**src/rtl/bnn_pkg.sv**
```systemverilog
// Constants and types shared by the window generator and the convolution engine.
package bnn_pkg;

  localparam int K      = 5;
  localparam int PIX_W  = 8;
  localparam int NI_L1  = 28;
  localparam int NI_L2  = 12;
  localparam int NI_MAX = 28;
  localparam int TAPS_W = K * PIX_W;
  localparam int CNT_W  = 5;

  typedef enum logic {
    ST_IDLE = 1'b0,
    ST_RUN  = 1'b1
  } fsm_t;

  // Map width selected by the layer flag (0: layer 1, 1: layer 2).
  function automatic logic [CNT_W-1:0] ni_sel(input logic layer2);
    return layer2 ? CNT_W'(NI_L2) : CNT_W'(NI_L1);
  endfunction

endpackage

```
**src/rtl/line_mem.sv**
```systemverilog
// Four-line column-shift memory. Reads are combinational on the current
// column address; a write shifts that column up one line and stores the new
// pixel in the newest line, so the read sees pre-write contents.
module line_mem #(
  parameter int DEPTH = 28,
  parameter int W     = 8,
  parameter int AW    = 5
) (
  input  logic          clk,
  input  logic          i_we,
  input  logic [AW-1:0] i_addr,
  input  logic [W-1:0]  i_din,
  output logic [W-1:0]  o_l0,
  output logic [W-1:0]  o_l1,
  output logic [W-1:0]  o_l2,
  output logic [W-1:0]  o_l3
);

  logic [W-1:0] r_l0 [DEPTH];
  logic [W-1:0] r_l1 [DEPTH];
  logic [W-1:0] r_l2 [DEPTH];
  logic [W-1:0] r_l3 [DEPTH];

  assign o_l0 = r_l0[i_addr];
  assign o_l1 = r_l1[i_addr];
  assign o_l2 = r_l2[i_addr];
  assign o_l3 = r_l3[i_addr];

  // Column shift on write: oldest line drops out, incoming pixel enters newest.
  always_ff @(posedge clk) begin
    if (i_we) begin
      r_l0[i_addr] <= r_l1[i_addr];
      r_l1[i_addr] <= r_l2[i_addr];
      r_l2[i_addr] <= r_l3[i_addr];
      r_l3[i_addr] <= i_din;
    end
  end

endmodule

```
**src/rtl/line_buffer5.sv**
```systemverilog
// Window-column generator: buffers four rows of a raster pixel stream and
// emits one five-pixel column per accepted pixel, with window-valid flags.
module line_buffer5 #(
  parameter int K      = bnn_pkg::K,
  parameter int NI_MAX = bnn_pkg::NI_MAX
) (
  input  logic                         clk,
  input  logic                         rst,
  input  logic                         start,
  input  logic                         state,
  input  logic [bnn_pkg::PIX_W-1:0]    din,
  input  logic                         din_valid,
  output logic [K*bnn_pkg::PIX_W-1:0]  taps,
  output logic                         taps_valid,
  output logic                         win_valid,
  output logic                         busy,
  output logic                         done
);

  import bnn_pkg::*;

  localparam int TW = K * PIX_W;

  fsm_t             r_fsm;
  fsm_t             w_fsm_nxt;
  logic [CNT_W-1:0] r_col;
  logic [CNT_W-1:0] r_row;
  logic [CNT_W-1:0] r_ni;
  logic             w_accept;
  logic             w_col_last;
  logic             w_row_last;
  logic             w_frame_last;
  logic [PIX_W-1:0] w_l0;
  logic [PIX_W-1:0] w_l1;
  logic [PIX_W-1:0] w_l2;
  logic [PIX_W-1:0] w_l3;

  // start overrides a same-cycle pixel, which is discarded.
  assign w_accept     = din_valid && (r_fsm == ST_RUN) && !start;
  assign w_col_last   = (r_col == (r_ni - 5'd1));
  assign w_row_last   = (r_row == (r_ni - 5'd1));
  assign w_frame_last = w_col_last && w_row_last;

  line_mem #(
    .DEPTH (NI_MAX),
    .W     (PIX_W),
    .AW    (CNT_W)
  ) u_line_mem (
    .clk    (clk),
    .i_we   (w_accept),
    .i_addr (r_col),
    .i_din  (din),
    .o_l0   (w_l0),
    .o_l1   (w_l1),
    .o_l2   (w_l2),
    .o_l3   (w_l3)
  );

  // Frame FSM next state: start (re)enters RUN, the last pixel returns to IDLE.
  always_comb begin
    w_fsm_nxt = r_fsm;
    case (r_fsm)
      ST_IDLE: begin
        if (start) w_fsm_nxt = ST_RUN;
        else       w_fsm_nxt = ST_IDLE;
      end
      ST_RUN: begin
        if (start)                         w_fsm_nxt = ST_RUN;
        else if (w_accept && w_frame_last) w_fsm_nxt = ST_IDLE;
        else                               w_fsm_nxt = ST_RUN;
      end
      default: w_fsm_nxt = ST_IDLE;
    endcase
  end

  // Frame FSM state register.
  always_ff @(posedge clk or posedge rst) begin
    if (rst) r_fsm <= ST_IDLE;
    else     r_fsm <= w_fsm_nxt;
  end

  // Raster counters and latched map width; start clears and relatches.
  always_ff @(posedge clk or posedge rst) begin
    if (rst) begin
      r_col <= 5'd0;
      r_row <= 5'd0;
      r_ni  <= ni_sel(1'b0);
    end else if (start) begin
      r_col <= 5'd0;
      r_row <= 5'd0;
      r_ni  <= ni_sel(state);
    end else if (w_accept) begin
      if (w_col_last) begin
        r_col <= 5'd0;
        r_row <= w_row_last ? 5'd0 : r_row + 5'd1;
      end else begin
        r_col <= r_col + 5'd1;
      end
    end
  end

  // Registered outputs: column, validity flags, busy and end-of-frame pulse.
  always_ff @(posedge clk or posedge rst) begin
    if (rst) begin
      taps       <= {TW{1'b0}};
      taps_valid <= 1'b0;
      win_valid  <= 1'b0;
      busy       <= 1'b0;
      done       <= 1'b0;
    end else begin
      if (w_accept) taps <= {w_l0, w_l1, w_l2, w_l3, din};
      taps_valid <= w_accept && (r_row >= 5'd4);
      win_valid  <= w_accept && (r_row >= 5'd4) && (r_col >= 5'd4);
      busy       <= (w_fsm_nxt == ST_RUN);
      done       <= w_accept && w_frame_last;
    end
  end

endmodule

```
**config.mk**
```make
export PLATFORM = asap7
export DESIGN_NAME = line_buffer5
export DESIGN_NICKNAME = d
export VERILOG_FILES = /design/src/rtl/bnn_pkg.sv /design/src/rtl/line_mem.sv /design/src/rtl/line_buffer5.sv
export SDC_FILE = /design/constraint.sdc
export NUM_CORES = 1
export LEC_CHECK = 0
export ABC_AREA = 1
export ABC_CLOCK_PERIOD_IN_PS = 590
export BUFFER_PORTS_ARGS = -buffer_cell BUFx2_ASAP7_75t_R
export CAP_MARGIN = 20
export CORE_UTILIZATION = 34
export CORNER = BC
export CTS_CLUSTER_SIZE = 16
export DETAILED_ROUTE_END_ITERATION = 10
export PLACE_DENSITY = 0.62
export SLEW_MARGIN = 20
export SYNTH_ARGS = -nofsm -noshare
export SYNTH_HDL_FRONTEND = slang
export SYNTH_SLANG_ARGS = --single-unit
```
**constraint.sdc**
```tcl
# times in ps, capacitances in fF
create_clock -name clk -period 590 [get_ports clk]
set_input_delay 88.5 -clock clk [delete_from_list [all_inputs] [get_ports clk]]
set_output_delay 88.5 -clock clk [all_outputs]
set_load 1 [all_outputs]
```
# After elaboration in Yosys (flattened, before gate mapping)
# Memories as Yosys holds them, arrays and structs flattened. A register that Yosys moved wholly into a read port is not among the register bits.
# Cells that the tools add are included.
# totals
inputBits,13
ramBits,896
ff_bits,59
mem_count,4
out_inout_bits,44
wordCells,44
# classes
addsub,3
reduce_logical,10
mux,14
order_cmp,2
eq_ne,2
n_bitwise,1
# mem_list
memory,words,width,rd,rd_ports_with_merged_regs,write_ports,line_no,source
u_line_mem.r_l0,28,8,1,1,1,line_mem.sv:19,logic [W-1:0] r_l0 [DEPTH];
u_line_mem.r_l1,28,8,1,0,1,line_mem.sv:20,logic [W-1:0] r_l1 [DEPTH];
u_line_mem.r_l2,28,8,1,0,1,line_mem.sv:21,logic [W-1:0] r_l2 [DEPTH];
u_line_mem.r_l3,28,8,1,0,1,line_mem.sv:22,logic [W-1:0] r_l3 [DEPTH];
# ops
operator,count
$mux 5,8
$add 5x1->5 const B,2
$eq 5x5->1,2
$ge 5x3->1 const B,2
$logic_and 1x1->1,6
$mux 1,5
$sub 5x1->5 const B,1
$reduce_bool 2->1,2
$pmux 1 s2,1
$reduce_and 2->1,1
$logic_not 1->1,1
$not 1->1,1

# Logic depth before layout (Yosys ltp)
# Gate-level depths: netlist of run 1.
# depth
depth_word,7
mapped_depth,13
depth_no_buf,9

# Cells and area by module
# A second synthesis of run 1 with hierarchy kept.
# unflattened
cells_unflattened,6246
hier_area_um2,779.680
# modules_own_cells
mod,area_each_um2,seq_area_each_um2,cells_each,n_inst
line_mem,739.673,261.274,5964,1
line_buffer5,40.008,20.849,282,1

# Least setup slack after synthesis of run 1
# Ideal clock, no wire load.
# synth_timing
path_kind,input port to flip-flop
from,input port start
to,memory u_line_mem.r_l3[9][1]
required_ps,574.8
setup_ps,15.2
path_slack_ps,311.2
path_stages,8
arrival_ps,263.6
path_buffers,4
path_cell_list,INVx1 AND3x1 BUFx2 AND3x1 BUFx2 BUFx2 BUFx2 AO21x1
# synth_between
elab_chain_len,4
# synth_rtl
element,line_no,source
start: declaration,line_buffer5.sv:9,"input logic start,"
$logic_not 1->1,line_buffer5.sv:39,assign w_accept = din_valid && (r_fsm == ST_RUN) && !start;
$logic_and 1x1->1,line_buffer5.sv:39,
$mux 1,line_mem.sv:31,if (i_we) begin
$mux 1 (not written as such),line_mem.sv:35,r_l3[i_addr] <= i_din;
end: declaration,line_mem.sv:22,
# No other way between the ends.

# Final worst setup path of run 1
# layout_timing
from,register r_col[1]
to,register taps[25] in the netlist's numbering (read register of u_line_mem.r_l1)
# layout_between
elab_chain_len,1
# layout_rtl
element,line_no,source
start: declaration,line_buffer5.sv:26,logic [CNT_W-1:0] r_col;
start signal: assignment,line_buffer5.sv:97,r_col <= r_col + 5'd1;
$mem_v2 28x8,n/a,
end: declaration,line_buffer5.sv:13,"output logic [K*bnn_pkg::PIX_W-1:0] taps,"
# No other way between the ends.
# A chain may end at the register's enable or synchronous reset.

==> results.md, run 1 <==
- Post-synth cell types: 36
- Sequential-to-total area share from yosys stat: 41.9%
- CTS root buf: BUFx16f
- Power density cells: 10,100 nW/um^2
- First-pass GRT wire length: 22,900 um
- Clock-pin slew on the worst setup and hold paths: 11 ps
- H-tree depth reported by CTS: 3
- Synth Flop Type: DFFHQNx1
- Least-Margin Pin Slew: 226 ps
- Deepest clock path buffer count: 3
- Area after DPL: 667 um^2
- CP max stage delay: 83 ps
- Initial DRC Count: 544
- Relative slew slack: 29.2%
- CP Cell Sequence: BUFx6f, NAND2x2, BUFx3, NOR2x1, NOR2x1, AOI21x1, OAI21x1, NAND2x1, NAND2x1, BUFx6f, AOI21x1
- Kind of critical path: flop to flop
- Critical path launch point type: flop
- Commonest cells in the netlist: 932 x NOR2x1, 896 x DFFHQNx1, 825 x AOI21x1
- Fillers: 8,830
- Pwr Total: 7.09 mW
- Final core utilization: 35.6%
- Req. time, crit path: 653 ps
- Die Height: 46.5 um
- Worst-path fanout max: 56
- Setup violators final: 0
- Vias post-DR: 42,400
- Lkg Pwr: 452 nW
- Final worst path period share: 82.0%
- Most frequent cell after synthesis: NOR2x1
- Worst Skew: 9.18 ps
- Global route overflow: 0
- Number of port buffers: 56
- Largest area contributor in the netlist: DFFHQNx1
- Peak VDD IR: 3.68 mV
- Final HPWL DP: 9570 um
- Max Fclk: 2070 MHz
- Setup ws final: 106 ps
- #FFs+latches synth: 951
- RSZ-0062 raised after global routing: no
- Critical path data arrival time: 547 ps
- IO Pins: 57
- Diode count: 0
- Vias per inst: 7.97
- Netlist Area Pre-Place: 673 um^2
- Hold Vio Cnt, Final: 0
- CTS buffer count: 69
- Async S/R FF share, synth: 5.78%
- Final instance area: 700 um^2
- Fin nets: 4,909
- Synth Instances: 5,052
- Min-delay worst type: input pin to flop
- Worst path slowest cell: NAND2x2
- Setup TNS Final: 0 ps
- Largest net degree at the start of global routing: 61
- CTS Sinks: 951
- Status: finished, final reports clean
- Total GRT Usage: 8.55%
- Post-DR wirelength/cell: 2.93 um
- Initial Util: 34.2%
- Die Wd: 46.5 um
- Vias in the first global route: 37,900
- Final GP Congestion: 0.542
- Placement Setup Slack: 119 ps
- Antenna viol nets, final: 0
- Drc violations: 0
- Drt pass-1 iters: 4
- Rows: 164
- Minimum clock period: 484 ps
- Share of the synthesized area in the top cell type: 38.8%
- Synth top area cells: DFFHQNx1 39%, AOI21x1 14%, NOR2x1 12%
- Routed WL: 15,600 um
- Worst skew pair latency: 77 ps
- Final Max Tran Viols: 0
- Die area: 2160 um^2
- Area grow syn2layout: 3.95%
- CTS tree: built
- CTS Hold Bufs: 0
- Avg Inst Size Synth: 0.133 um^2
- Fraction of layout cells with a size suffix above 1: 15.9%
- Crit path capture type: flop
- Yosys warnings: 2
- Postcts setup bufs: 0
- Core Area: 1970 um^2
- Max cap viols: 0
- PostCTS Resize Cnt: 0
==> flip-flops by register name, indices dropped and copies added, names as in the netlist <==
signal and count:
u_line_mem.r_l2 224, u_line_mem.r_l1 224, taps_valid 1, done 1, taps 40, u_line_mem.r_l3 224
busy 1, u_line_mem.r_l0 224, r_col 5, win_valid 1, r_row 5, r_ni 1
==> layout by cell type (no fill, tap or decap), drive strengths merged <==
cell	instances
AND2	454
AND3	39
AO21	270
AO22	34
AOI21	825
AOI211	4
AOI22	35
AOI221	5
BUF	266
CKINVDC	1
DFFASRHQN	55
DFFHQN	896
INV	335
NAND2	177
NAND3	32
NOR2	933
NOR3	23
OA21	16
OA211	1
OAI21	334
OAI22	117
OR2	6
OR3	1
TIEHI	55
XNOR2	1
XOR2	1
==> layout make-up <==
class / instances / area [um^2] / share of cell area (%)
clock buffer: 90 / 32.1 / 4.59
clock inverter: 1 / 0.321 / 0.0458
inverter: 335 / 14.9 / 2.12
multi-input combinational: 3308 / 340 / 48.5
sequential: 951 / 282 / 40.3
tap: 411 / 12.0 / 1.71
tie: 55 / 2.41 / 0.344
timing repair buffer: 176 / 16.4 / 2.34
==> logic make-up after synthesis <==
group | after synthesis | synth area share [%]
AND/OR/NAND/NOR | 1665 | 22.3
AO/OA/AOI/OAI | 1641 | 28.1
flip-flops | 951 | 41.9
buffers and inverters | 792 | 7.74
XOR/XNOR | 2 | 0.0476
other | 1 | 0.00650
==> worst paths after layout <==
path / depth (start not counted) / from / slack (ps) / endpoint
worst max-delay path: 11 / r_col[1] / 106 / taps[25]
worst min-delay path: 3 / state / 31 / r_ni[4]
worst max register to register: 11 / r_col[1] / 106 / taps[25]
worst min register to register: 1 / busy / 42 / busy
max in group asynchronous: 3 / rst / 483 / taps[2]
min in group asynchronous: 2 / rst / 36 / taps[26]
==> routing by layer <==
layer,global-route usage [%],up-vias,routed length (um)
M7,0,-,0
M6,0,0,0
M5,1.05,0,231
M4,1.58,156,1150
M3,17.5,1812,7600
M2,21.3,24500,6620
M1,-,16000,-
==> stage by stage <==
| stage | hold WS (ps) | cells |
|---|---|---|
| floorplan | 40.1 | 5106 |
| global placement | 41.7 | 5234 |
| detailed placement | 41.7 | 5234 |
| CTS | 13.6 | 5325 |
| global route | 24.4 | 5327 |
| finish | 31.4 | 5327 |
==> worst max-delay path: cells and delay by family (launching register included) <==
family / cells / cell delay (ps)
DFF: 1 / 63
AOI/OAI and AO/OA: 3 / 32
buffers and inverters: 3 / 122
and+or+nand+nor: 5 / 172
==> where the power goes <==
| part | total, mW | leakage [nW] | internal (mW) | switching [mW] |
|---|---|---|---|---|
| clock | 2.53 | 33.0 | 1.62 | 0.910 |
| combinational | 1.62 | 291 | 0.561 | 1.06 |
| sequential | 2.94 | 128 | 2.80 | 0.139 |
| total | 7.09 | 452 | 4.98 | 2.11 |
No activity file was read; power rests on OpenSTA's default activity.
==> inputs of run 2 (changes only) <==
- ABC_CLOCK_PERIOD_IN_PS: 590 -> 410
- PLACE_DENSITY: 0.62 -> 0.63
- clock period: 590 -> 410 ps (I/O delays scaled with it)
==> run 2 against run 1 <==
  * Non-clock buffer count grew 61
  * Sequential power rose by 44%
  * Final cell count rose by 1.2%
  * Die area stayed put
  * Via count grew 0.64%
  * Critical path depth decreased by 1
  * Critical endpoint is now taps[22]
==> results.md, run 2 (synthesized netlist as in run 1, its figures left out) <==
- Max Fclk: 2780 MHz (+34%)
- Top delay family on crit path: buffers and inverters
- IO Pins: 57 (unchanged)
- Setup TNS Final: 0 ps (unchanged)
- Die area: 2160 um^2 (unchanged)
- Most common cell after layout, fill and taps aside: NOR2x1
- Routed WL: 15,500 um (-0.40%)
- CTS buffer count: 69 (unchanged)
- Minimum clock period: 360 ps (-124 ps)
- Fraction of layout cells with a size suffix above 1: 17.1% (+1.1 points)
- Power density cells: 14,500 nW/um^2 (+43%)
- Relative slew slack: 21.1% (-8.1 points)
- Initial DRC Count: 624 (+15%)
- Die Height: 46.5 um (unchanged)
- Final Max Tran Viols: 0 (unchanged)
- Pwr Total: 10.3 mW (+45%)
- Total GRT Usage: 8.53% (-0.023 points)
- Most frequent cells in the layout: 929 x NOR2x1, 896 x DFFHQNx1, 825 x AOI21x1
- Vias post-DR: 42,700 (+0.64%)
- Crit path capture type: flop
- Critical path data arrival time: 423 ps (-124 ps)
- Setup violators final: 0 (unchanged)
- Min-delay worst type: input pin to flop
- Die Wd: 46.5 um (unchanged)
- Final HPWL DP: 9750 um (+1.9%)
- Post-DR wirelength/cell: 2.88 um (-1.6%)
- Initial Util: 34.2% (unchanged)
- Drc violations: 0 (unchanged)
- Fillers: 8,740 (-1.0%)
- CP Buf/Inv Count: 3 (unchanged)
- Kind of critical path: flop to flop
- Core Area: 1970 um^2 (unchanged)
- Number of port buffers: 56 (unchanged)
- CTS Sinks: 951 (unchanged)
- PostCTS Resize Cnt: 0 (unchanged)
- Clock-pin slew on the worst setup and hold paths: 13 ps (+2 ps)
- Vias in the first global route: 37,700 (-0.35%)
- Hold Vio Cnt, Final: 0 (unchanged)
- Placed Cells: 5,292 (+1.1%)
- CTS tree: built
- Largest net degree at the start of global routing: 53 (-13%)
- Area grow syn2layout: 5.15%
- Status: finished, final reports clean
- Diode count: 0 (unchanged)
- Worst path slowest cell: DFFASRHQNx1
- Worst skew pair latency: 79 ps (+2 ps)
- Rows: 164 (unchanged)
- Req. time, crit path: 473 ps (-180 ps)
- Max cap viols: 0 (unchanged)
- CP max stage delay: 67 ps (-16 ps)
- Deepest clock path buffer count: 3 (unchanged)
- Final Non-Filler Cells: 5,391 (+1.2%)
- Least-Margin Pin Slew: 252 ps (+25.9 ps)
- Global route overflow: 0 (unchanged)
- Final worst path period share: 87.8% (+5.7 points)
- Fin nets: 4,970 (+1.2%)
- CP Cell Sequence: BUFx3, NOR2x2, BUFx6f, NAND2x1, NAND3x1, OAI21x1, NAND2x1, NAND2x1, BUFx3, AOI21x1
- Critical path launch point type: flop
- CTS root buf: BUFx16f
- Antenna viol nets, final: 0 (unchanged)
- Postcts setup bufs: 0 (unchanged)
- Drt pass-1 iters: 4 (unchanged)
- First-pass GRT wire length: 22,900 um (-0.34%)
- Worst-path fanout max: 29 (-48%)
- H-tree depth reported by CTS: 3 (unchanged)
- RSZ-0062 raised after global routing: no
- Peak VDD IR: 5.43 mV (+47%)
- Final GP Congestion: 0.557 (+2.7%)
- Vias per inst: 7.92 (-0.56%)
- Worst Skew: 9.04 ps (-0.143 ps)
- Lkg Pwr: 462 nW (+2.1%)
- Worst path most repeated cell: NAND2x1
-- run 2: routing by layer --
layer | global-route usage (%) | share of wire, % | wire, um
M7 | 0 | 0 | 0
M6 | 0 | 0.013 | 2
M5 | 1.12 | 1.6 | 242
M4 | 1.53 | 8.0 | 1250
M3 | 17.1 | 48 | 7440
M2 | 21.6 | 42 | 6590
-- run 2: worst min-delay path, delay by kind of cell --
| kind | cells | cell delay [ps] |
|---|---|---|
| simple gates | 1 | 6 |
| compound gates | 1 | 16 |
| buf+inv | 2 | 24 |
-- run 2: layout make-up --
class / count / area (um^2) / area share (%)
clock buffer: 90 / 32.2 / 4.54
clock inverter: 4 / 1.02 / 0.144
inverter: 335 / 14.9 / 2.10
multi-input combinational: 3308 / 340 / 48.0
sequential: 951 / 282 / 39.8
tap: 411 / 12.0 / 1.69
tie: 55 / 2.41 / 0.340
timing repair buffer: 237 / 23.6 / 3.34
-- run 2: final timing paths --
path / start / to / slack, ps / cells past startpoint
setup / recovery: r_col[0] / taps[22] / 50 / 10
hold / removal: start / r_row[1] / 18 / 4
setup reg to reg: r_col[0] / taps[22] / 50 / 10
hold reg to reg: busy / busy / 42 / 1
max in group asynchronous: rst / taps[2] / 314 / 4
min in group asynchronous: rst / taps[28] / 24 / 3
-- run 2: report_power, final --
group,internal (mW),switching (mW)
combinational,0.830,1.52
clock,2.34,1.34
sequential,4.03,0.200
-- run 2: what timing repair did --
action	CTS	global route
endpoints found under the hold margin	5	0
hold buffers	4	0
endpoints found under the setup margin	0	0
-- run 2: metrics by stage --
| step | hold slack (ps) | util (%) | area (um^2) | setup WS (ps) |
|---|---|---|---|---|
| after floorplan | 40.1 | - | 676 | 158 |
| after global placement | 41.7 | 34.3 | 674 | 52.4 |
| after detailed placement | 41.9 | 34.3 | 674 | 54.3 |
| after CTS | 4.14 | 36.0 | 708 | 55.3 |
| after global routing | 11.7 | 36.0 | 708 | 41.1 |
| final | 18.0 | 36.0 | 708 | 50.2 |
==> inputs of run 3 (changes only) <==
- ABC_AREA: 1 -> 0
==> run 3 against run 2 <==
  * Non-clock buffer count down 54
  * Clock skew down 0.094 ps
  * Fmax increased by 0.55%
  * Synthesized area shrank 4.6%
  * First-iteration DRC count rose by 43%
  * Clock power about the same
  * Critical endpoint is now u_line_mem.r_l0[9][5]
  * Final area down 5.3%
  * Via count rose by 0.63%
==> results.md, run 3 <==
- Worst Skew: 8.94 ps (-0.0939 ps)
- Lkg Pwr: 463 nW (+0.36%)
- Synth Flop Type: DFFHQNx1
- Setup violators final: 0 (unchanged)
- Yosys warnings: 2 (unchanged)
- Fraction of layout cells with a size suffix above 1: 28.5% (+11 points)
- FF-to-FF End: u_line_mem.r_l0[9][5]
- DR WL M4: 1530 um (+22%)
- Final Max Tran Viols: 0 (unchanged)
- Final worst path period share: 87.3% (-0.48 points)
- Final core utilization: 35.8% (-0.22 points)
- Worst-path fanout max: 17 (-41%)
- Initial DRC Count: 894 (+43%)
- CP max stage delay: 81 ps (+14 ps)
- H-tree depth reported by CTS: 3 (unchanged)
- Least-Margin Pin Slew: 186 ps (-66.8 ps)
- Int Power: 7.18 mW (-0.27%)
- Critical path data arrival time: 424 ps (about the same)
- Req. time, crit path: 476 ps (+3 ps)
- Setup TNS Final: 0 ps (unchanged)
- Avg Inst Size Synth: 0.129 um^2 (-3.3%)
- Stages on the worst setup path: 6 (-4)
- Clock share of power: 38.3% (+2.4 points)
- CTS buffer count: 69 (unchanged)
- Die Height: 45.5 um (-2.2%)
- Synth top area cells: DFFHQNx1 41%, AO21x1 9.7%, OA21x2 7.1%
- Initial Util: 34.2% (about the same)
- Synth Instances: 4,982 (-1.4%)
- CP Buf/Inv Count: 0 (-3)
- Max cap viols: 0 (unchanged)
- Crit path capture type: flop
- Worst path most repeated cell: AO21x1
- Kind of critical path: flop to flop
- Drc violations: 0 (unchanged)
- Power density cells: 14,300 nW/um^2 (-1.7%)
- Top delay family on crit path: compound AO/OA/AOI/OAI gates
- Async S/R FF share, synth: 5.78% (unchanged)
- Antenna viol nets, final: 0 (unchanged)
- Final instance area: 671 um^2 (-5.3%)
- Rows: 160 (-2.4%)
- Die area: 2070 um^2 (-4.4%)
- Vias post-DR: 43,000 (+0.63%)
- Status: finished, final reports clean
- Most common cell after layout, fill and taps aside: DFFHQNx1
- Worst skew pair latency: 75 ps (-5 ps)
- Most frequent cell after synthesis: DFFHQNx1
- Diode count: 0 (unchanged)
- Vias in the first global route: 37,100 (-1.6%)
- First-pass GRT wire length: 22,800 um (-0.24%)
- Seq pwr share: 44.2% (+3.0 points)
- #FFs+latches synth: 951 (unchanged)
- CTS Sinks: 951 (unchanged)
- Most frequent cells in the layout: 896 x DFFHQNx1, 711 x AO21x1, 503 x NAND2x1
- Final HPWL DP: 9490 um (-2.7%)
- Routed WL: 15,800 um (+1.6%)
- CP Cell Sequence: NOR2x1, OA211x2, OR4x1, AO21x1, OA21x2, AO21x1
- M3 WL: 7460 um (+0.28%)
- Worst r2r path cells: 6 (-4)
- R2R Setup Slk: 52 ps (+2 ps)
- Fillers: 8,504 (-2.7%)
- Post-synth cell types: 39 (+8.3%)
- Final GP Congestion: 0.559 (+0.47%)
- Total GRT Usage: 8.91% (+0.38 points)
- Critical path launch point type: flop
- Drt pass-1 iters: 4 (unchanged)
- Sw frac: 24.9% (-5.0 points)
- Min-delay worst type: input pin to flop
- M2 wire length: 6600 um (about the same)
- Largest area contributor in the netlist: DFFHQNx1
- IO Pins: 57 (unchanged)
- Crit. Startpoint: r_col[0]
- Post-DR wirelength/cell: 3.00 um (+4.2%)
- Number of port buffers: 56 (unchanged)
- Fin nets: 4,842 (-2.6%)
- Netlist Area Pre-Place: 642 um^2 (-4.6%)
- Max Fclk: 2790 MHz (+0.55%)
- Largest net degree at the start of global routing: 96 (+81%)
- Vias per inst: 8.18 (+3.2%)
- Deepest clock path buffer count: 3 (unchanged)
- Share of the synthesized area in the top cell type: 40.7% (+1.9 points)
- Minimum clock period: 358 ps (-1.98 ps)
- Commonest cells in the netlist: 896 x DFFHQNx1, 711 x AO21x1, 504 x NAND2x1
- CTS tree: built
- Postcts setup bufs: 0 (unchanged)
- Area after DPL: 637 um^2 (-5.5%)
- Worst path slowest cell: DFFASRHQNx1
- Peak VDD IR: 7.01 mV (+29%)
- Worst r2r src: r_col[0]
- Core Area: 1880 um^2 (-4.7%)
- Hold Vio Cnt, Final: 0 (unchanged)
- CTS root buf: BUFx16f
- Comb power frac: 17.6% (-5.3 points)
- Clock-pin slew on the worst setup and hold paths: 12 ps (about the same)
- Psw: 2.38 mW (-22%)
- Global route overflow: 0 (unchanged)
- Area grow syn2layout: 4.44%
- Die Wd: 45.5 um (-2.2%)
- RSZ-0062 raised after global routing: no
- PostCTS Resize Cnt: 0 (unchanged)
- End point of the critical path: u_line_mem.r_l0[9][5]
- Sequential-to-total area share from yosys stat: 43.9% (+2.0 points)
- Relative slew slack: 42.0% (+21 points)
[run 3: cell count changes in the layout (fill, tap and decap cells not counted), moves of 67 or more]
cell | previous run | this run
AND2x2 | 453 | 285
OAI21x1 | 334 | 84
OA211x2 | 1 | 207
OAI22x1 | 117 | 10
NAND2x1 | 173 | 503
NOR2x1 | 929 | 448
OR3x1 | 1 | 80
AOI21x1 | 825 | 33
AO21x1 | 270 | 711
OA21x2 | 16 | 449
OR2x2 | 6 | 82
INVx1 | 327 | 394
[run 3: worst min-delay path by stage]
stage                                       from  depth (start not counted)                     end  slack (ps)
after floorplan           u_line_mem.r_l0[26][1]                          2  u_line_mem.r_l0[26][1]          43
after global placement    u_line_mem.r_l3[16][1]                          2  u_line_mem.r_l3[16][1]          44
after detailed placement   u_line_mem.r_l3[0][2]                          2   u_line_mem.r_l3[0][2]          44
after CTS                                  state                          4                 r_ni[4]           1
after global routing                       state                          4                 r_ni[4]          10
final                                      state                          4                 r_ni[4]          14
[run 3: worst register-to-register path: stages (launching register included)]
cell and delay [ps]:
DFFASRHQNx1 81, NOR2x1 73, OA211x2 54, OR4x1 28, AO21x1 42, OA21x2 47, AO21x1 24
[run 3: final cells by class]
cell class / instances / area [um^2] / area share [%]
Multi-Input combinational cell: 3170 / 306 / 45.6
Sequential cell: 951 / 282 / 42.1
Clock buffer: 92 / 31.9 / 4.76
Timing Repair Buffer: 183 / 17.8 / 2.66
Inverter: 399 / 17.6 / 2.62
Tap cell: 401 / 11.7 / 1.74
Tie cell: 55 / 2.41 / 0.359
Clock inverter: 5 / 1.17 / 0.174
[run 3: routing by layer]
layer  share of wire (%)  up-vias  GRT usage, %
M1                     -    16100             -
M2                    42    24300          22.8
M3                    47     2408          17.8
M4                   9.7      178          1.79
M5                   1.2        2         0.925
M6                0.0063        0             0
M7                     0        -             0
[run 3: stage by stage]
stage | hold WS [ps] | power (mW) | setup slack [ps] | cells
detailed placement | 43.6 | 6.01 | 62.0 | 5156
CTS | 1.47 | 9.58 | 59.1 | 5256
global placement | 43.8 | 6.00 | 68.4 | 5156
finish | 14.5 | 9.56 | 52.2 | 5256
global route | 9.67 | 9.77 | 46.5 | 5256
floorplan | 43.0 | 5.83 | 159 | 5036
[run 3: cells by family after synthesis]
logic type      synth area share [%]
compound gates                  26.2
simple gates                    21.1
xor+xnor                       0.225
other cells                  0.00681
buf+inv                         8.45
flops                           43.9
[run 3: power groups by stage]
stage	logic, mW	registers (mW)	clock network (mW)
final	1.68	4.22	3.66
after global routing	1.75	4.24	3.78
after CTS	1.68	4.23	3.68
after detailed placement	1.67	4.33	0
after global placement	1.67	4.33	0
after floorplan	1.51	4.31	0
[run 3: repair_timing]
item / in CTS / in global routing
hold buffers: 3 / 0
hold endpoints to repair: 6 / 0
setup endpoints to repair: 0 / 0
